**src/rtl/control_sequencer_if.sv**
```systemverilog
// Bus between the control sequencer and its datapath/memory environment.
// The sequencer owns the master side; the datapath side uses slave.
interface control_sequencer_if;
   logic        run;
   logic        mem_rdy;
   logic [31:0] ir;

   logic        PCout;
   logic        incPC;
   logic        MARin;
   logic        read;
   logic        MDRin;
   logic        MDRout;
   logic        IRin;
   logic        Yin;
   logic        Zin;
   logic        ZLowOut;
   logic        ZHighOut;
   logic        HIin;
   logic        LOin;
   logic [15:0] Rin;
   logic [15:0] Rout;
   logic [4:0]  opcode;
   logic        busy;
   logic        done;
   logic        halted;
   logic        illegal;
   logic [15:0] instr_count;

   modport master (
      input  run, mem_rdy, ir,
      output PCout, incPC, MARin, read, MDRin, MDRout, IRin, Yin, Zin, ZLowOut, ZHighOut,
             HIin, LOin, Rin, Rout, opcode, busy, done, halted, illegal, instr_count
   );

   modport slave (
      output run, mem_rdy, ir,
      input  PCout, incPC, MARin, read, MDRin, MDRout, IRin, Yin, Zin, ZLowOut, ZHighOut,
             HIin, LOin, Rin, Rout, opcode, busy, done, halted, illegal, instr_count
   );
endinterface

```
**src/rtl/control_sequencer.sv**
```systemverilog
// Hardwired fetch/decode/execute control unit: one state register, strobes decoded
// from the state and the instruction register, plus a retired-instruction counter.
module control_sequencer (
   input  logic                clock,
   input  logic                clear,
   control_sequencer_if.master bus
);

   typedef enum logic [3:0] {
      StIdle, StT0, StT1, StT2, StT3, StT4, StT5, StT6, StHalt
   } state_e;

   localparam logic [4:0] OpNop  = 5'b11010;
   localparam logic [4:0] OpHalt = 5'b11011;

   state_e      state_q, state_d;
   logic [15:0] instr_count_q, instr_count_d;

   logic [4:0]  op;
   logic [15:0] ra_oh, rb_oh, rc_oh;
   logic        is_alu3, is_alu2, is_muldiv, is_nop, is_halt;
   logic        unused_ir;

   logic pc_out, inc_pc, mar_in, rd, mdr_in, mdr_out, ir_in, y_in, z_in;
   logic zlow_out, zhigh_out, hi_in, lo_in, done_int, illegal_int;
   logic [15:0] rin, rout;
   logic [4:0]  opcode_int;
   state_e      after_done;

   assign op        = bus.ir[31:27];
   assign ra_oh     = 16'h0001 << bus.ir[26:23];
   assign rb_oh     = 16'h0001 << bus.ir[22:19];
   assign rc_oh     = 16'h0001 << bus.ir[18:15];
   assign unused_ir = ^bus.ir[14:0];

   assign is_alu3   = (op >= 5'b00011) && (op <= 5'b01011);
   assign is_alu2   = (op == 5'b10001) || (op == 5'b10010);
   assign is_muldiv = (op == 5'b01111) || (op == 5'b10000);
   assign is_nop    = (op == OpNop);
   assign is_halt   = (op == OpHalt);

   assign after_done = bus.run ? StT0 : StIdle;

   always_comb begin
      state_d     = state_q;
      pc_out      = 1'b0;
      inc_pc      = 1'b0;
      mar_in      = 1'b0;
      rd          = 1'b0;
      mdr_in      = 1'b0;
      mdr_out     = 1'b0;
      ir_in       = 1'b0;
      y_in        = 1'b0;
      z_in        = 1'b0;
      zlow_out    = 1'b0;
      zhigh_out   = 1'b0;
      hi_in       = 1'b0;
      lo_in       = 1'b0;
      done_int    = 1'b0;
      illegal_int = 1'b0;
      rin         = '0;
      rout        = '0;
      opcode_int  = OpNop;

      unique case (state_q)
         StIdle: begin
            if (bus.run) state_d = StT0;
         end
         StT0: begin
            pc_out  = 1'b1;
            mar_in  = 1'b1;
            inc_pc  = 1'b1;
            state_d = StT1;
         end
         StT1: begin
            rd = 1'b1;
            if (bus.mem_rdy) begin
               mdr_in  = 1'b1;
               state_d = StT2;
            end
         end
         StT2: begin
            mdr_out = 1'b1;
            ir_in   = 1'b1;
            state_d = StT3;
         end
         StT3: begin
            opcode_int = op;
            if (is_alu3) begin
               rout    = rb_oh;
               y_in    = 1'b1;
               state_d = StT4;
            end else if (is_alu2) begin
               rout    = rb_oh;
               z_in    = 1'b1;
               state_d = StT4;
            end else if (is_muldiv) begin
               rout    = ra_oh;
               y_in    = 1'b1;
               state_d = StT4;
            end else if (is_halt) begin
               state_d = StHalt;
            end else begin
               // NOP and every unassigned opcode retire here
               done_int    = 1'b1;
               illegal_int = !is_nop;
               state_d     = after_done;
            end
         end
         StT4: begin
            opcode_int = op;
            if (is_alu2) begin
               zlow_out = 1'b1;
               rin      = ra_oh;
               done_int = 1'b1;
               state_d  = after_done;
            end else begin
               rout    = is_alu3 ? rc_oh : rb_oh;
               z_in    = 1'b1;
               state_d = StT5;
            end
         end
         StT5: begin
            opcode_int = op;
            zlow_out   = 1'b1;
            if (is_alu3) begin
               rin      = ra_oh;
               done_int = 1'b1;
               state_d  = after_done;
            end else begin
               lo_in   = 1'b1;
               state_d = StT6;
            end
         end
         StT6: begin
            opcode_int = op;
            zhigh_out  = 1'b1;
            hi_in      = 1'b1;
            done_int   = 1'b1;
            state_d    = after_done;
         end
         StHalt: begin
            state_d = StHalt;
         end
         default: begin
            state_d = StIdle;
         end
      endcase
   end

   assign instr_count_d = instr_count_q + {15'd0, done_int};

   always_ff @(posedge clock) begin
      if (!clear) begin
         state_q       <= StIdle;
         instr_count_q <= '0;
      end else begin
         state_q       <= state_d;
         instr_count_q <= instr_count_d;
      end
   end

   // Everything visible is forced quiet while clear is held low
   assign bus.PCout       = clear & pc_out;
   assign bus.incPC       = clear & inc_pc;
   assign bus.MARin       = clear & mar_in;
   assign bus.read        = clear & rd;
   assign bus.MDRin       = clear & mdr_in;
   assign bus.MDRout      = clear & mdr_out;
   assign bus.IRin        = clear & ir_in;
   assign bus.Yin         = clear & y_in;
   assign bus.Zin         = clear & z_in;
   assign bus.ZLowOut     = clear & zlow_out;
   assign bus.ZHighOut    = clear & zhigh_out;
   assign bus.HIin        = clear & hi_in;
   assign bus.LOin        = clear & lo_in;
   assign bus.Rin         = clear ? rin : 16'h0000;
   assign bus.Rout        = clear ? rout : 16'h0000;
   assign bus.opcode      = clear ? opcode_int : OpNop;
   assign bus.done        = clear & done_int;
   assign bus.illegal     = clear & illegal_int;
   assign bus.halted      = clear & (state_q == StHalt);
   assign bus.busy        = clear & (state_q != StIdle) & (state_q != StHalt);
   assign bus.instr_count = instr_count_q;

endmodule

```
**src/flat_wrapper.sv**
```systemverilog
// flat-port wrapper written by rule: the top's interface ports become plain ports
module control_sequencer_flat 
  (clock, clear, bus_run, bus_mem_rdy, bus_ir, bus_PCout, bus_incPC, bus_MARin, bus_read, bus_MDRin, bus_MDRout, bus_IRin, bus_Yin, bus_Zin, bus_ZLowOut, bus_ZHighOut, bus_HIin, bus_LOin, bus_Rin, bus_Rout, bus_opcode, bus_busy, bus_done, bus_halted, bus_illegal, bus_instr_count);
  control_sequencer_if bus_i ();
  input  logic clock;
  input  logic clear;
  input wire logic [$bits(bus_i.run)-1:0] bus_run;
  input wire logic [$bits(bus_i.mem_rdy)-1:0] bus_mem_rdy;
  input wire logic [$bits(bus_i.ir)-1:0] bus_ir;
  output wire logic [$bits(bus_i.PCout)-1:0] bus_PCout;
  output wire logic [$bits(bus_i.incPC)-1:0] bus_incPC;
  output wire logic [$bits(bus_i.MARin)-1:0] bus_MARin;
  output wire logic [$bits(bus_i.read)-1:0] bus_read;
  output wire logic [$bits(bus_i.MDRin)-1:0] bus_MDRin;
  output wire logic [$bits(bus_i.MDRout)-1:0] bus_MDRout;
  output wire logic [$bits(bus_i.IRin)-1:0] bus_IRin;
  output wire logic [$bits(bus_i.Yin)-1:0] bus_Yin;
  output wire logic [$bits(bus_i.Zin)-1:0] bus_Zin;
  output wire logic [$bits(bus_i.ZLowOut)-1:0] bus_ZLowOut;
  output wire logic [$bits(bus_i.ZHighOut)-1:0] bus_ZHighOut;
  output wire logic [$bits(bus_i.HIin)-1:0] bus_HIin;
  output wire logic [$bits(bus_i.LOin)-1:0] bus_LOin;
  output wire logic [$bits(bus_i.Rin)-1:0] bus_Rin;
  output wire logic [$bits(bus_i.Rout)-1:0] bus_Rout;
  output wire logic [$bits(bus_i.opcode)-1:0] bus_opcode;
  output wire logic [$bits(bus_i.busy)-1:0] bus_busy;
  output wire logic [$bits(bus_i.done)-1:0] bus_done;
  output wire logic [$bits(bus_i.halted)-1:0] bus_halted;
  output wire logic [$bits(bus_i.illegal)-1:0] bus_illegal;
  output wire logic [$bits(bus_i.instr_count)-1:0] bus_instr_count;
  assign bus_i.run = bus_run;
  assign bus_i.mem_rdy = bus_mem_rdy;
  assign bus_i.ir = bus_ir;
  assign bus_PCout = bus_i.PCout;
  assign bus_incPC = bus_i.incPC;
  assign bus_MARin = bus_i.MARin;
  assign bus_read = bus_i.read;
  assign bus_MDRin = bus_i.MDRin;
  assign bus_MDRout = bus_i.MDRout;
  assign bus_IRin = bus_i.IRin;
  assign bus_Yin = bus_i.Yin;
  assign bus_Zin = bus_i.Zin;
  assign bus_ZLowOut = bus_i.ZLowOut;
  assign bus_ZHighOut = bus_i.ZHighOut;
  assign bus_HIin = bus_i.HIin;
  assign bus_LOin = bus_i.LOin;
  assign bus_Rin = bus_i.Rin;
  assign bus_Rout = bus_i.Rout;
  assign bus_opcode = bus_i.opcode;
  assign bus_busy = bus_i.busy;
  assign bus_done = bus_i.done;
  assign bus_halted = bus_i.halted;
  assign bus_illegal = bus_i.illegal;
  assign bus_instr_count = bus_i.instr_count;
  control_sequencer u_core (.clock(clock), .clear(clear), .bus(bus_i));
endmodule
```
**config.mk**
```make
export PLATFORM = asap7
export DESIGN_NAME = control_sequencer_flat
export DESIGN_NICKNAME = d
export VERILOG_FILES = /design/src/rtl/control_sequencer_if.sv /design/src/rtl/control_sequencer.sv /design/src/flat_wrapper.sv
export SDC_FILE = /design/constraint.sdc
export NUM_CORES = 1
export LEC_CHECK = 0
export BUFFER_PORTS_ARGS = -buffer_cell BUFx3_ASAP7_75t_R
export CORE_ASPECT_RATIO = 1.2
export CORE_UTILIZATION = 36
export CORNER = BC
export DETAILED_ROUTE_END_ITERATION = 8
export HOLD_SLACK_MARGIN = 10.0
export SYNTH_ARGS = -nofsm -noshare
export SYNTH_HDL_FRONTEND = slang
export SYNTH_SLANG_ARGS = --single-unit
```
**constraint.sdc**
```tcl
# times in ps, capacitances in fF
create_clock -name clock -period 220 [get_ports clock]
set_input_delay 0 -clock clock [delete_from_list [all_inputs] [get_ports clock]]
set_output_delay 0 -clock clock [all_outputs]
set_load 3 [all_outputs]
```
==> results of run 1 <==
layer usage:
metal	part of all wire [%]	wire length, um	vias up
M7	0	0	-
M6	0	0	0
M5	3.7	40	0
M4	9.5	104	40
M3	50	546	258
M2	37	401	2085
M1	-	-	1538
worst min-delay path: stages:
cell and delay, ps:
BUFx3 14, AND5x1 21, AO21x1 15, AND4x1 12
power breakdown:
group	switching (uW)	total, uW	leakage, uW	internal (uW)
Sequential	2.94	144	0.00329	141
Clock	44.8	88.6	0.000315	43.8
Combinational	99.8	176	0.0326	76.2
Total	148	409	0.0362	261
worst max path at each step:
stage / to / slack [ps] / cells past startpoint
3_3_place_gp: u_core.bus.instr_count[0] / 10 / 8
5_1_grt: bus_Rout[5] / -0.1 / 7
4_1_cts: bus_Rin[13] / 0.2 / 8
2_1_floorplan: u_core.bus.instr_count[14] / 3 / 8
6_report: u_core.bus.instr_count[8] / 5 / 8
3_5_place_dp: u_core.bus.instr_count[0] / 10 / 8
timing repair:
action,in CTS,in global routing
pin swaps,6,4
hold endpoints to repair,10,0
gates cloned,0,1
hold buffers,8,0
setup buffers,6,6
gates resized for setup,9,7
setup endpoints to repair,34,31
cells in the mapped netlist (all sizes together) (5+ instances only):
library cell  count  area (um^2)
DFFHQN           20        5.832
NAND2            30        2.624
AND3             20        1.750
AND2             17        1.487
INV              37        1.618
AND4              9       0.9185
AOI21            12        1.400
AO32             13        1.516
AO21             27        2.377
NOR2             25        2.187
OA21             15        1.531
OR3              36        3.149
OA211            10        1.166
AND5              6       0.6998
OR2              11       0.9623
OR5               5       0.5832
OAI21            12        1.400
BUF              35        2.785
OR4              23        2.347
kinds of logic after synthesis:
family,count (synthesis)
buffers and inverters,72
flip-flops,20
AO/OA/AOI/OAI,96
AND/OR/NAND/NOR,185
XOR/XNOR,2
registers in the layout, summed over array words and instances, names as in the netlist:
name,flops
u_core.bus.instr_count,16
u_core.state_q,4
cell type report:
cell class,instances,area (um^2),area share (%)
tap,82,2.391,4.790
sequential,20,5.832,11.68
multi-input combinational,284,28.53,57.16
clock buffer,4,0.4228,0.8470
timing repair buffer,124,11.08,22.20
inverter,37,1.662,3.329
cell usage in the layout, fill, tap and decap left out, types with 2 or more instances in the layout:
cell,count
OAI21x1,12
DFFHQNx1,20
AOI21x1,12
AO21x1,25
OA21x2,15
AND2x4,2
BUFx2,8
AND4x1,9
AO21x2,2
OR2x2,11
NAND3x1,2
OR5x1,5
AO32x1,12
BUFx4,3
AND2x2,15
OR4x1,23
INVx1,36
OAI22x1,3
AOI211x1,2
OR3x1,35
AND5x1,6
NAND2x1,27
BUFx3,110
NOR2x1,25
NAND2x2,3
OA211x2,10
AND3x1,19
BUFx6f,6
through the flow:
step	util (%)	total power, uW
after floorplan	-	270.1
after global placement	45.43	298.5
after global routing	48.27	418.4
after CTS	47.29	404.6
final	48.27	408.6
after detailed placement	45.43	299.2
==> metrics, run 1 <==
syn nets 411; worst skew pair latency about 40 ps; Vias slightly below 4000; Final setup viols 0; global-route usage over all layers 8.330%; LEAKAGE 0.03624 uW; post-synthesis register bit count 20; nets 506; placed cells between 500 and 600; CTS H-tree depth 1; ratio of cells with drive above 1 in the final layout around two fifths; max-slew violation count 0; TritonCTS clock tree built; Post-synth top flop DFFHQNx1; Setup crit start kind register; slowest CP cell DFFHQNx1; sequential fraction of the synthesis area 15.26%; WHS 11.30 ps; RD Place Congestion 0.5383; Power Density 8184 mW/mm^2; Root Driver BUFx4; MaxCap Viol Count 0; period utilization between 90% and 100%; Die Height 13.29 um; crit-path cells BUFx3 > NAND2x1 > OR3x2 > OR2x2 > OA33x2 > BUFx6f > OA211x2 > AO21x2; synthesized area 38.21 um^2; max incr delay on CP about 44 ps; M4 GRT Util roughly 2.5%; TritonCTS buffer count 3; Bufs and invs on worst path 2; M3 Usage GRT 17.52%; Routed WL 1092 um; setup_tns 0 ps; drt wl/cell 1.982 um; drt pass-1 iters 4; pin count of the biggest net entering global routing 35; first-pass GRT wire length 1716 um; minimum clock period 214.9 ps; CP endpoint kind register; WS Path Type register to register; hpwl dp 846.7 um; post-synthesis xor/xnor area fraction less than 1%; slack of the critical path 5.058 ps; vias per cell 7.116; Post-Place Setup Slack slightly below 10 ps; R2R cell count 8; asr flop ratio synth 0%; Final Non-Filler Cells ~550; WP data required 258 ps; GRT Residual Overflow 0; CTS Sinks 20; crit path DAT between 200 and 300 ps; Min-Delay Path Class primary input to register; core area 103.4 um^2; grt M2 use 17.91%; Worst setup startpoint u_core.state_q[1]; library cells used by synthesis 30; I/O pins 106; initial drt markers 112; Starting Density between 30 and 40%; WHS Endpoint u_core.state_q[3]; DRC violations left 0; largest family of logic cells by synthesized area simple AND/OR/NAND/NOR gates; VDD IR max 3.080 mV; RSZ-0062 raised after global routing yes; Slew @ Worst Pin 68.13 ps; clock slew at the register clock pins of the worst setup and hold paths 18 ps; PortBufs 90; vias in the first global route between 3000 and 4000; design area 49.92 um^2; Post-Syn Instances 375; normalized max-slew margin 78.71%; # diodes 0; share of the synthesized area in compound gates (AO/OA/AOI/OAI) 27.36%; die width 11.41 um; Syn-to-layout area delta 30.64%; Max Freq 4.652 GHz; R2R Setup Slk roughly 5.1 ps; status finished clean; Worst R2R End u_core.bus.instr_count[8]; total die area 151.5 um^2; Synth warnings 1; critical path's top delay family compound AO/OA/AOI/OAI gates; Final Hold Fails 0; worst-path fanout max 15; GR peak layer M2; hold path cells 4; Hold Startpoint bus_ir[27]; Post-DRT Antenna Nets 0; CTS Buffer Depth 2; adder-cell share of the synthesized area 0%; FILL cells 594; Simple-Gate Fraction of Synth Area 44.98%; Reg2Reg Launch Point u_core.state_q[1]; Mapped Avg Cell Area slightly above 0.1 um^2; clock skew after layout 2.117 ps; Cell Rows 41; Post-DP Area 46.98 um^2
No activity file was read; power rests on OpenSTA's default activity.
==> run 2, diff against run 1 <==
- GPL_TIMING_DRIVEN: default -> 0
- clock period: 220 -> 272 ps (I/O delays scaled with it)
==> metrics, run 2 (synthesis results as in run 1) <==
slowest CP cell DFFHQNx1 (unchanged); WHS Endpoint u_core.bus.instr_count[15] (was u_core.state_q[3]); RSZ-0062 raised after global routing no (was yes); VDD IR max 2.674 mV (was 3.080 mV); WP data required 272 ps (was 258 ps); MaxCap Viol Count 0 (unchanged); CTS resizes 0 (was 9); TritonCTS buffer count 3 (unchanged); Min-Delay Path Class primary input to register (unchanged); initial drt markers 116 (was 112); R2R cell count 8 (unchanged); drt pass-1 iters 3 (was 4); CP endpoint kind output pin (was register); Setup crit start kind register (unchanged); Vias 3886 (was 3921); nets 506 (unchanged); vias in the first global route 3520 (was 3580); routed wl M3 546 um (unchanged); Final setup viols 0 (unchanged); max incr delay on CP 47 ps (was 44 ps); period utilization 97.09%; first-pass GRT wire length 1703 um (was 1716 um); CTS Buffer Depth 2 (unchanged); RD Place Congestion 0.5437 (was 0.5383); die width 11.41 um (unchanged); most common cell after layout, fill and taps aside BUFx3 (unchanged); drt wl/cell 2.000 um (was 1.982 um); Syn-to-layout area delta 27.36% (was 30.64%); Final Hold Fails 0 (unchanged); clock slew at the register clock pins of the worst setup and hold paths 17 ps (was 18 ps); crit path DAT 264 ps (was 252 ps); max-slew violation count 0 (unchanged); WL M4 113 um (was 104 um); crit-path cells BUFx2 > INVx1 > AND2x2 > NAND2x1 > AOI21x1 > NAND3x1 > NOR2x1 > BUFx3 (was BUFx3 > NAND2x1 > OR3x2 > OR2x2 > OA33x2 > BUFx6f > OA211x2 > AO21x2); most frequent cells in the layout BUFx3 (83), BUFx2 (39), INVx1 (37) (was BUFx3 (110), INVx1 (36), OR3x1 (35)); R2R Setup Slk 43 ps (was 5 ps); setup bufs post-CTS 0 (was 6); hold path cells 4 (unchanged); worst-path fanout max 10 (was 15); Root Driver BUFx4 (unchanged); LEAKAGE 0.03377 uW (was 0.03624 uW); Hold Startpoint clear (was bus_ir[27]); Final Non-Filler Cells 550 (was 551); setup_tns 0 ps (unchanged); CTS Sinks 20 (unchanged); PortBufs 82 (was 90); ratio of cells with drive above 1 in the final layout 39.32% (was 41.15%); clock skew after layout 2.417 ps (was 2.117 ps); status finished clean (unchanged); TritonCTS clock tree built (unchanged); Starting Density 36.95% (unchanged); Worst R2R End u_core.bus.instr_count[8] (unchanged); Die Height 13.29 um (unchanged); minimum clock period approximately 260 ps; # diodes 0 (unchanged); Max Freq between 3 and 4 GHz; CTS H-tree depth 1 (unchanged); Reg2Reg Launch Point u_core.state_q[3] (was u_core.state_q[1]); Routed WL 1100 um (was 1092 um); design area 48.67 um^2 (was 49.92 um^2); normalized max-slew margin 78.74% (was 78.71%); total die area 151.5 um^2 (unchanged); pin count of the biggest net entering global routing 11 (was 35); wire length on M2 397 um (was 401 um); hpwl dp 887.3 um (was 846.7 um); vias per cell 7.065 (was 7.116); Power Density 6313 mW/mm^2 (was 8184 mW/mm^2); GRT Residual Overflow 0 (unchanged); Slew @ Worst Pin 68.03 ps (was 68.13 ps); DRC violations left 0 (unchanged); max FFs per register 16 (unchanged); WS Path Type register to output pin (was register to register); worst skew pair latency 39 ps (about the same); Cell Rows 41 (unchanged); global-route usage over all layers 8.374% (was 8.330%); Post-DP Area 47.78 um^2 (was 46.98 um^2); core area 103.4 um^2 (unchanged); Post-DRT Antenna Nets 0 (unchanged); placed cells 539 (was 526); I/O pins 106 (unchanged)
## run 2: cell type report
class | instances | area [um^2]
clock buffers | 3 | 0.3062
flip-flops and latches | 20 | 5.832
inverters | 37 | 1.618
fillers | 602 | 54.75
multi-input cells | 283 | 27.98
repair buffers | 90 | 7.757
well taps | 82 | 2.391
plain buffers | 35 | 2.785
## run 2: how the worst max path moves through the flow
stage	from	endpoint	slack (ps)
floorplan	u_core.state_q[3]	u_core.bus.instr_count[14]	55
global placement	u_core.state_q[3]	u_core.bus.instr_count[0]	42
detailed placement	u_core.state_q[3]	u_core.bus.instr_count[0]	42
CTS	u_core.state_q[1]	bus_Rin[13]	11
global route	u_core.state_q[1]	bus_Rin[15]	0.6
finish	u_core.state_q[1]	bus_Rin[13]	8
## run 2: per-layer routing
| metal | global-route usage (%) | vias to the layer above | share of wire, % |
|---|---|---|---|
| M1 | - | 1534 | - |
| M2 | 17.96 | 2060 | 36 |
| M3 | 17.66 | 248 | 50 |
| M4 | 2.327 | 44 | 10 |
| M5 | 2.639 | 0 | 3.8 |
| M6 | 0 | 0 | 0 |
| M7 | 0 | - | 0 |
## run 2: repair_timing
| action | 4_1_cts | 5_1_grt |
|---|---|---|
| hold endpoints to repair | 14 | 0 |
| hold buffers | 8 | 0 |
| endpoints found under the setup margin | 0 | 0 |
## run 2: worst max-delay path: cells and delay by family, from the launching register on
family / cells / cell delay [ps]
AND/OR/NAND/NOR: 4 / 84
buffers and inverters: 3 / 68
flip-flops: 1 / 47
AO/OA/AOI/OAI: 1 / 22
## run 2: power by group
part	internal [uW]	switching, uW
logic	52.4	77.2
registers	114	2.34
clock network	26.7	34.4
total	193	114
## run 2: through the flow
step	total power, uW	util [%]	worst slack, ps	hold WS, ps
after floorplan	218.5	-	55.48	9.414
after global placement	244.8	46.20	42.34	30.38
after detailed placement	245.5	46.20	42.50	30.82
after CTS	306.4	47.06	10.73	11.20
after global routing	314.8	47.06	0.5949	11.79
final	307.2	47.06	7.927	11.96
==> run 3, diff against run 2 <==
- ABC_AREA: default -> 1
==> metrics, run 3 <==
status finished clean (unchanged); # diodes 0 (unchanged); clock share of power 19.6% (was 19.9%); sw frac 39.10% (was 37.09%); library cells used by synthesis 32 (was 30); largest family of logic cells by synthesized area simple AND/OR/NAND/NOR gates (unchanged); die width 11.80 um (was 11.41 um); top-count cell post-synth NAND2x1 (was INVx1); CTS Sinks 20 (unchanged); hold path cells 5 (was 4); adder-cell share of the synthesized area 0% (unchanged); max incr delay on CP 49 ps (was 47 ps); Final Non-Filler Cells 592 (was 550); Die Height 13.75 um (was 13.29 um); hpwl dp 924.8 um (was 887.3 um); Simple-Gate Fraction of Synth Area 50.93% (was 44.98%); MaxCap Viol Count 0 (unchanged); crit path DAT 261 ps (was 264 ps); Syn-to-layout area delta 27.37% (was 27.36%); most common library cells after synthesis NAND2x1 (54), INVx1 (51), AND3x1 (42), NOR2x1 (36), AO21x1 (29) (was INVx1 (37), OR3x1 (36), BUFx2 (31), NAND2x1 (30), AO21x1 (26)); drt wl/cell 1.904 um (was 2.000 um); Vias 3818 (was 3886); Synth warnings 1 (unchanged); Psw 142.6 uW (was 114.0 uW); Max Freq 3.825 GHz (was 3.787 GHz); Reg power frac 32.8% (was 37.9%); TritonCTS clock tree built (unchanged); design area 52.79 um^2 (was 48.67 um^2); Root Driver BUFx4 (unchanged); clock slew at the register clock pins of the worst setup and hold paths 17 ps (about the same); worst skew pair latency 39 ps (about the same); global-route usage over all layers 8.270% (was 8.374%); placed cells 574 (was 539); TritonCTS buffer count 3 (unchanged); WP data required 272 ps (about the same); asr flop ratio synth 0% (unchanged); Synth area leader DFFHQNx1 (unchanged); pin count of the biggest net entering global routing 12 (was 11); period utilization 96.12% (was 97.09%); RD Place Congestion 0.5529 (was 0.5437); I/O pins 106 (unchanged); most common cell after layout, fill and taps aside BUFx3 (unchanged); WS Path Type register to output pin (unchanged); core area 112.8 um^2 (was 103.4 um^2); share of the synthesized area in compound gates (AO/OA/AOI/OAI) 22.79% (was 27.36%); Post-Syn Instances 406 (was 375); Final Hold Fails 0 (unchanged); CTS H-tree depth 1 (unchanged); Yosys top cell area share 14.07% (was 15.26%); Power Density 6907 mW/mm^2 (was 6313 mW/mm^2); CP endpoint kind output pin (unchanged); PortBufs 82 (unchanged); crit-path cells INVx4 > NAND2x2 > NOR2x2 > INVx2 > NOR2x1 > NOR2x1 > OR4x2 > INVx2 > BUFx3 > AND3x1 > BUFx3 (was BUFx2 > INVx1 > AND2x2 > NAND2x1 > AOI21x1 > NAND3x1 > NOR2x1 > BUFx3); WP depth 11 (was 8); post-synthesis xor/xnor area fraction 1.196% (was 0.8775%); Mapped Avg Cell Area 0.1021 um^2 (was 0.1019 um^2); DRC violations left 0 (unchanged); Synth area leaders DFFHQNx1 (14%), NAND2x1 (11%), AND3x1 (8.9%) (was DFFHQNx1 (15%), OR3x1 (8.2%), NAND2x1 (6.9%)); sequential fraction of the synthesis area 14.07% (was 15.26%); max-slew violation count 0 (unchanged); ratio of cells with drive above 1 in the final layout 38.74% (was 39.32%); drt pass-1 iters 4 (was 3); Post-DP Area 51.13 um^2 (was 47.78 um^2); Routed WL 1127 um (was 1100 um); Post-DRT Antenna Nets 0 (unchanged); VDD IR max 2.508 mV (was 2.674 mV); total die area 162.2 um^2 (was 151.5 um^2); normalized max-slew margin 68.48% (was 78.74%); GRT Residual Overflow 0 (unchanged); Bufs and invs on worst path 5 (was 3); most frequent cells in the layout BUFx3 (93), NAND2x1 (54), INVx1 (50) (was BUFx3 (83), BUFx2 (39), INVx1 (37)); Post-synth top flop DFFHQNx1 (unchanged); post-synthesis register bit count 20 (unchanged); total power 364.6 uW (was 307.2 uW); Slew @ Worst Pin 100.9 ps (was 68.03 ps); slowest CP cell DFFHQNx2 (was DFFHQNx1); nets 543 (was 506); Starting Density 36.73% (was 36.95%); CTS Buffer Depth 2 (unchanged); Final setup viols 0 (unchanged); Logic pwr share 47.6% (was 42.2%); Cell Rows 43 (was 41); vias per cell 6.449 (was 7.065); synthesized area 41.45 um^2 (was 38.21 um^2); R2R cell count 12 (was 8); critical path's top delay family simple AND/OR/NAND/NOR gates (unchanged); max FFs per register 16 (unchanged); vias in the first global route 3675 (was 3520); internal power 222.0 uW (was 193.2 uW); Min-Delay Path Class primary input to register (unchanged); initial drt markers 97 (was 116); LEAKAGE 0.03676 uW (was 0.03377 uW); syn nets 442 (was 411); worst-path fanout max 10 (unchanged); clock skew after layout 1.970 ps (was 2.417 ps); Setup crit start kind register (unchanged); minimum clock period 261.5 ps (was 264.1 ps); first-pass GRT wire length 1774 um (was 1703 um)
run 3: repair_timing:
item,4_1_cts,5_1_grt
setup endpoints to repair,12,7
endpoints found under the hold margin,12,0
setup buffers,4,3
resized for setup,5,0
pin swaps,2,1
hold buffers,7,0
cloned,0,0
run 3: cells by family after synthesis:
logic type,Yosys count
XOR/XNOR,3
AND/OR/NAND/NOR,213
AO/OA/AOI/OAI,90
buffers and inverters,80
flip-flops,20
run 3: layout make-up:
type / count / area, um^2
Fill cell: 654 / 60.06
Multi-Input combinational cell: 306 / 31.13
Timing Repair Buffer: 96 / 8.296
Sequential cell: 20 / 5.861
Inverter: 55 / 2.508
Tap cell: 86 / 2.508
Buffer: 25 / 2.070
Clock buffer: 4 / 0.4228
run 3: metal layers:
| metal | global-route usage [%] | wire length [um] |
|---|---|---|
| M7 | 0 | 0 |
| M2 | 17.18 | 388 |
| M6 | 0 | 0 |
| M4 | 2.451 | 109 |
| M3 | 18.46 | 600 |
| M5 | 1.592 | 29 |
run 3: final timing paths:
check	from	to	slack [ps]
max reg2reg	u_core.state_q[2]	u_core.bus.instr_count[9]	15
max	u_core.state_q[2]	bus_Rin[14]	11
min	bus_ir[27]	u_core.state_q[3]	12
min reg2reg	u_core.bus.instr_count[8]	u_core.bus.instr_count[8]	40
run 3: worst reg2reg max path: cells and delay by family, from the launching register on:
kind	cells	stage delay (ps)
buffers and inverters	4	57
AOI/OAI and AO/OA	3	50
DFF	1	48
and+or+nand+nor	5	93
run 3: power groups by stage:
stage	Clock [uW]	Sequential, uW	Combinational [uW]
floorplan	0	125	129
global placement	0	126	162
detailed placement	0	126	163
CTS	73.1	120	173
global route	75.2	120	180
finish	71.4	120	173
run 3: stage by stage:
| stage | hold slack, ps | util (%) | TNS [ps] | setup slack [ps] |
|---|---|---|---|---|
| 6_report | 11.84 | 46.78 | 0 | 10.55 |
| 3_5_place_dp | 19.83 | 45.31 | 0 | 15.76 |
| 4_1_cts | 11.76 | 46.55 | 0 | 7.733 |
| 5_1_grt | 12.84 | 46.78 | -0.2490 | -0.2490 |
| 3_3_place_gp | 19.79 | 45.31 | 0 | 14.54 |
| 2_1_floorplan | 14.69 | - | 0 | 36.77 |
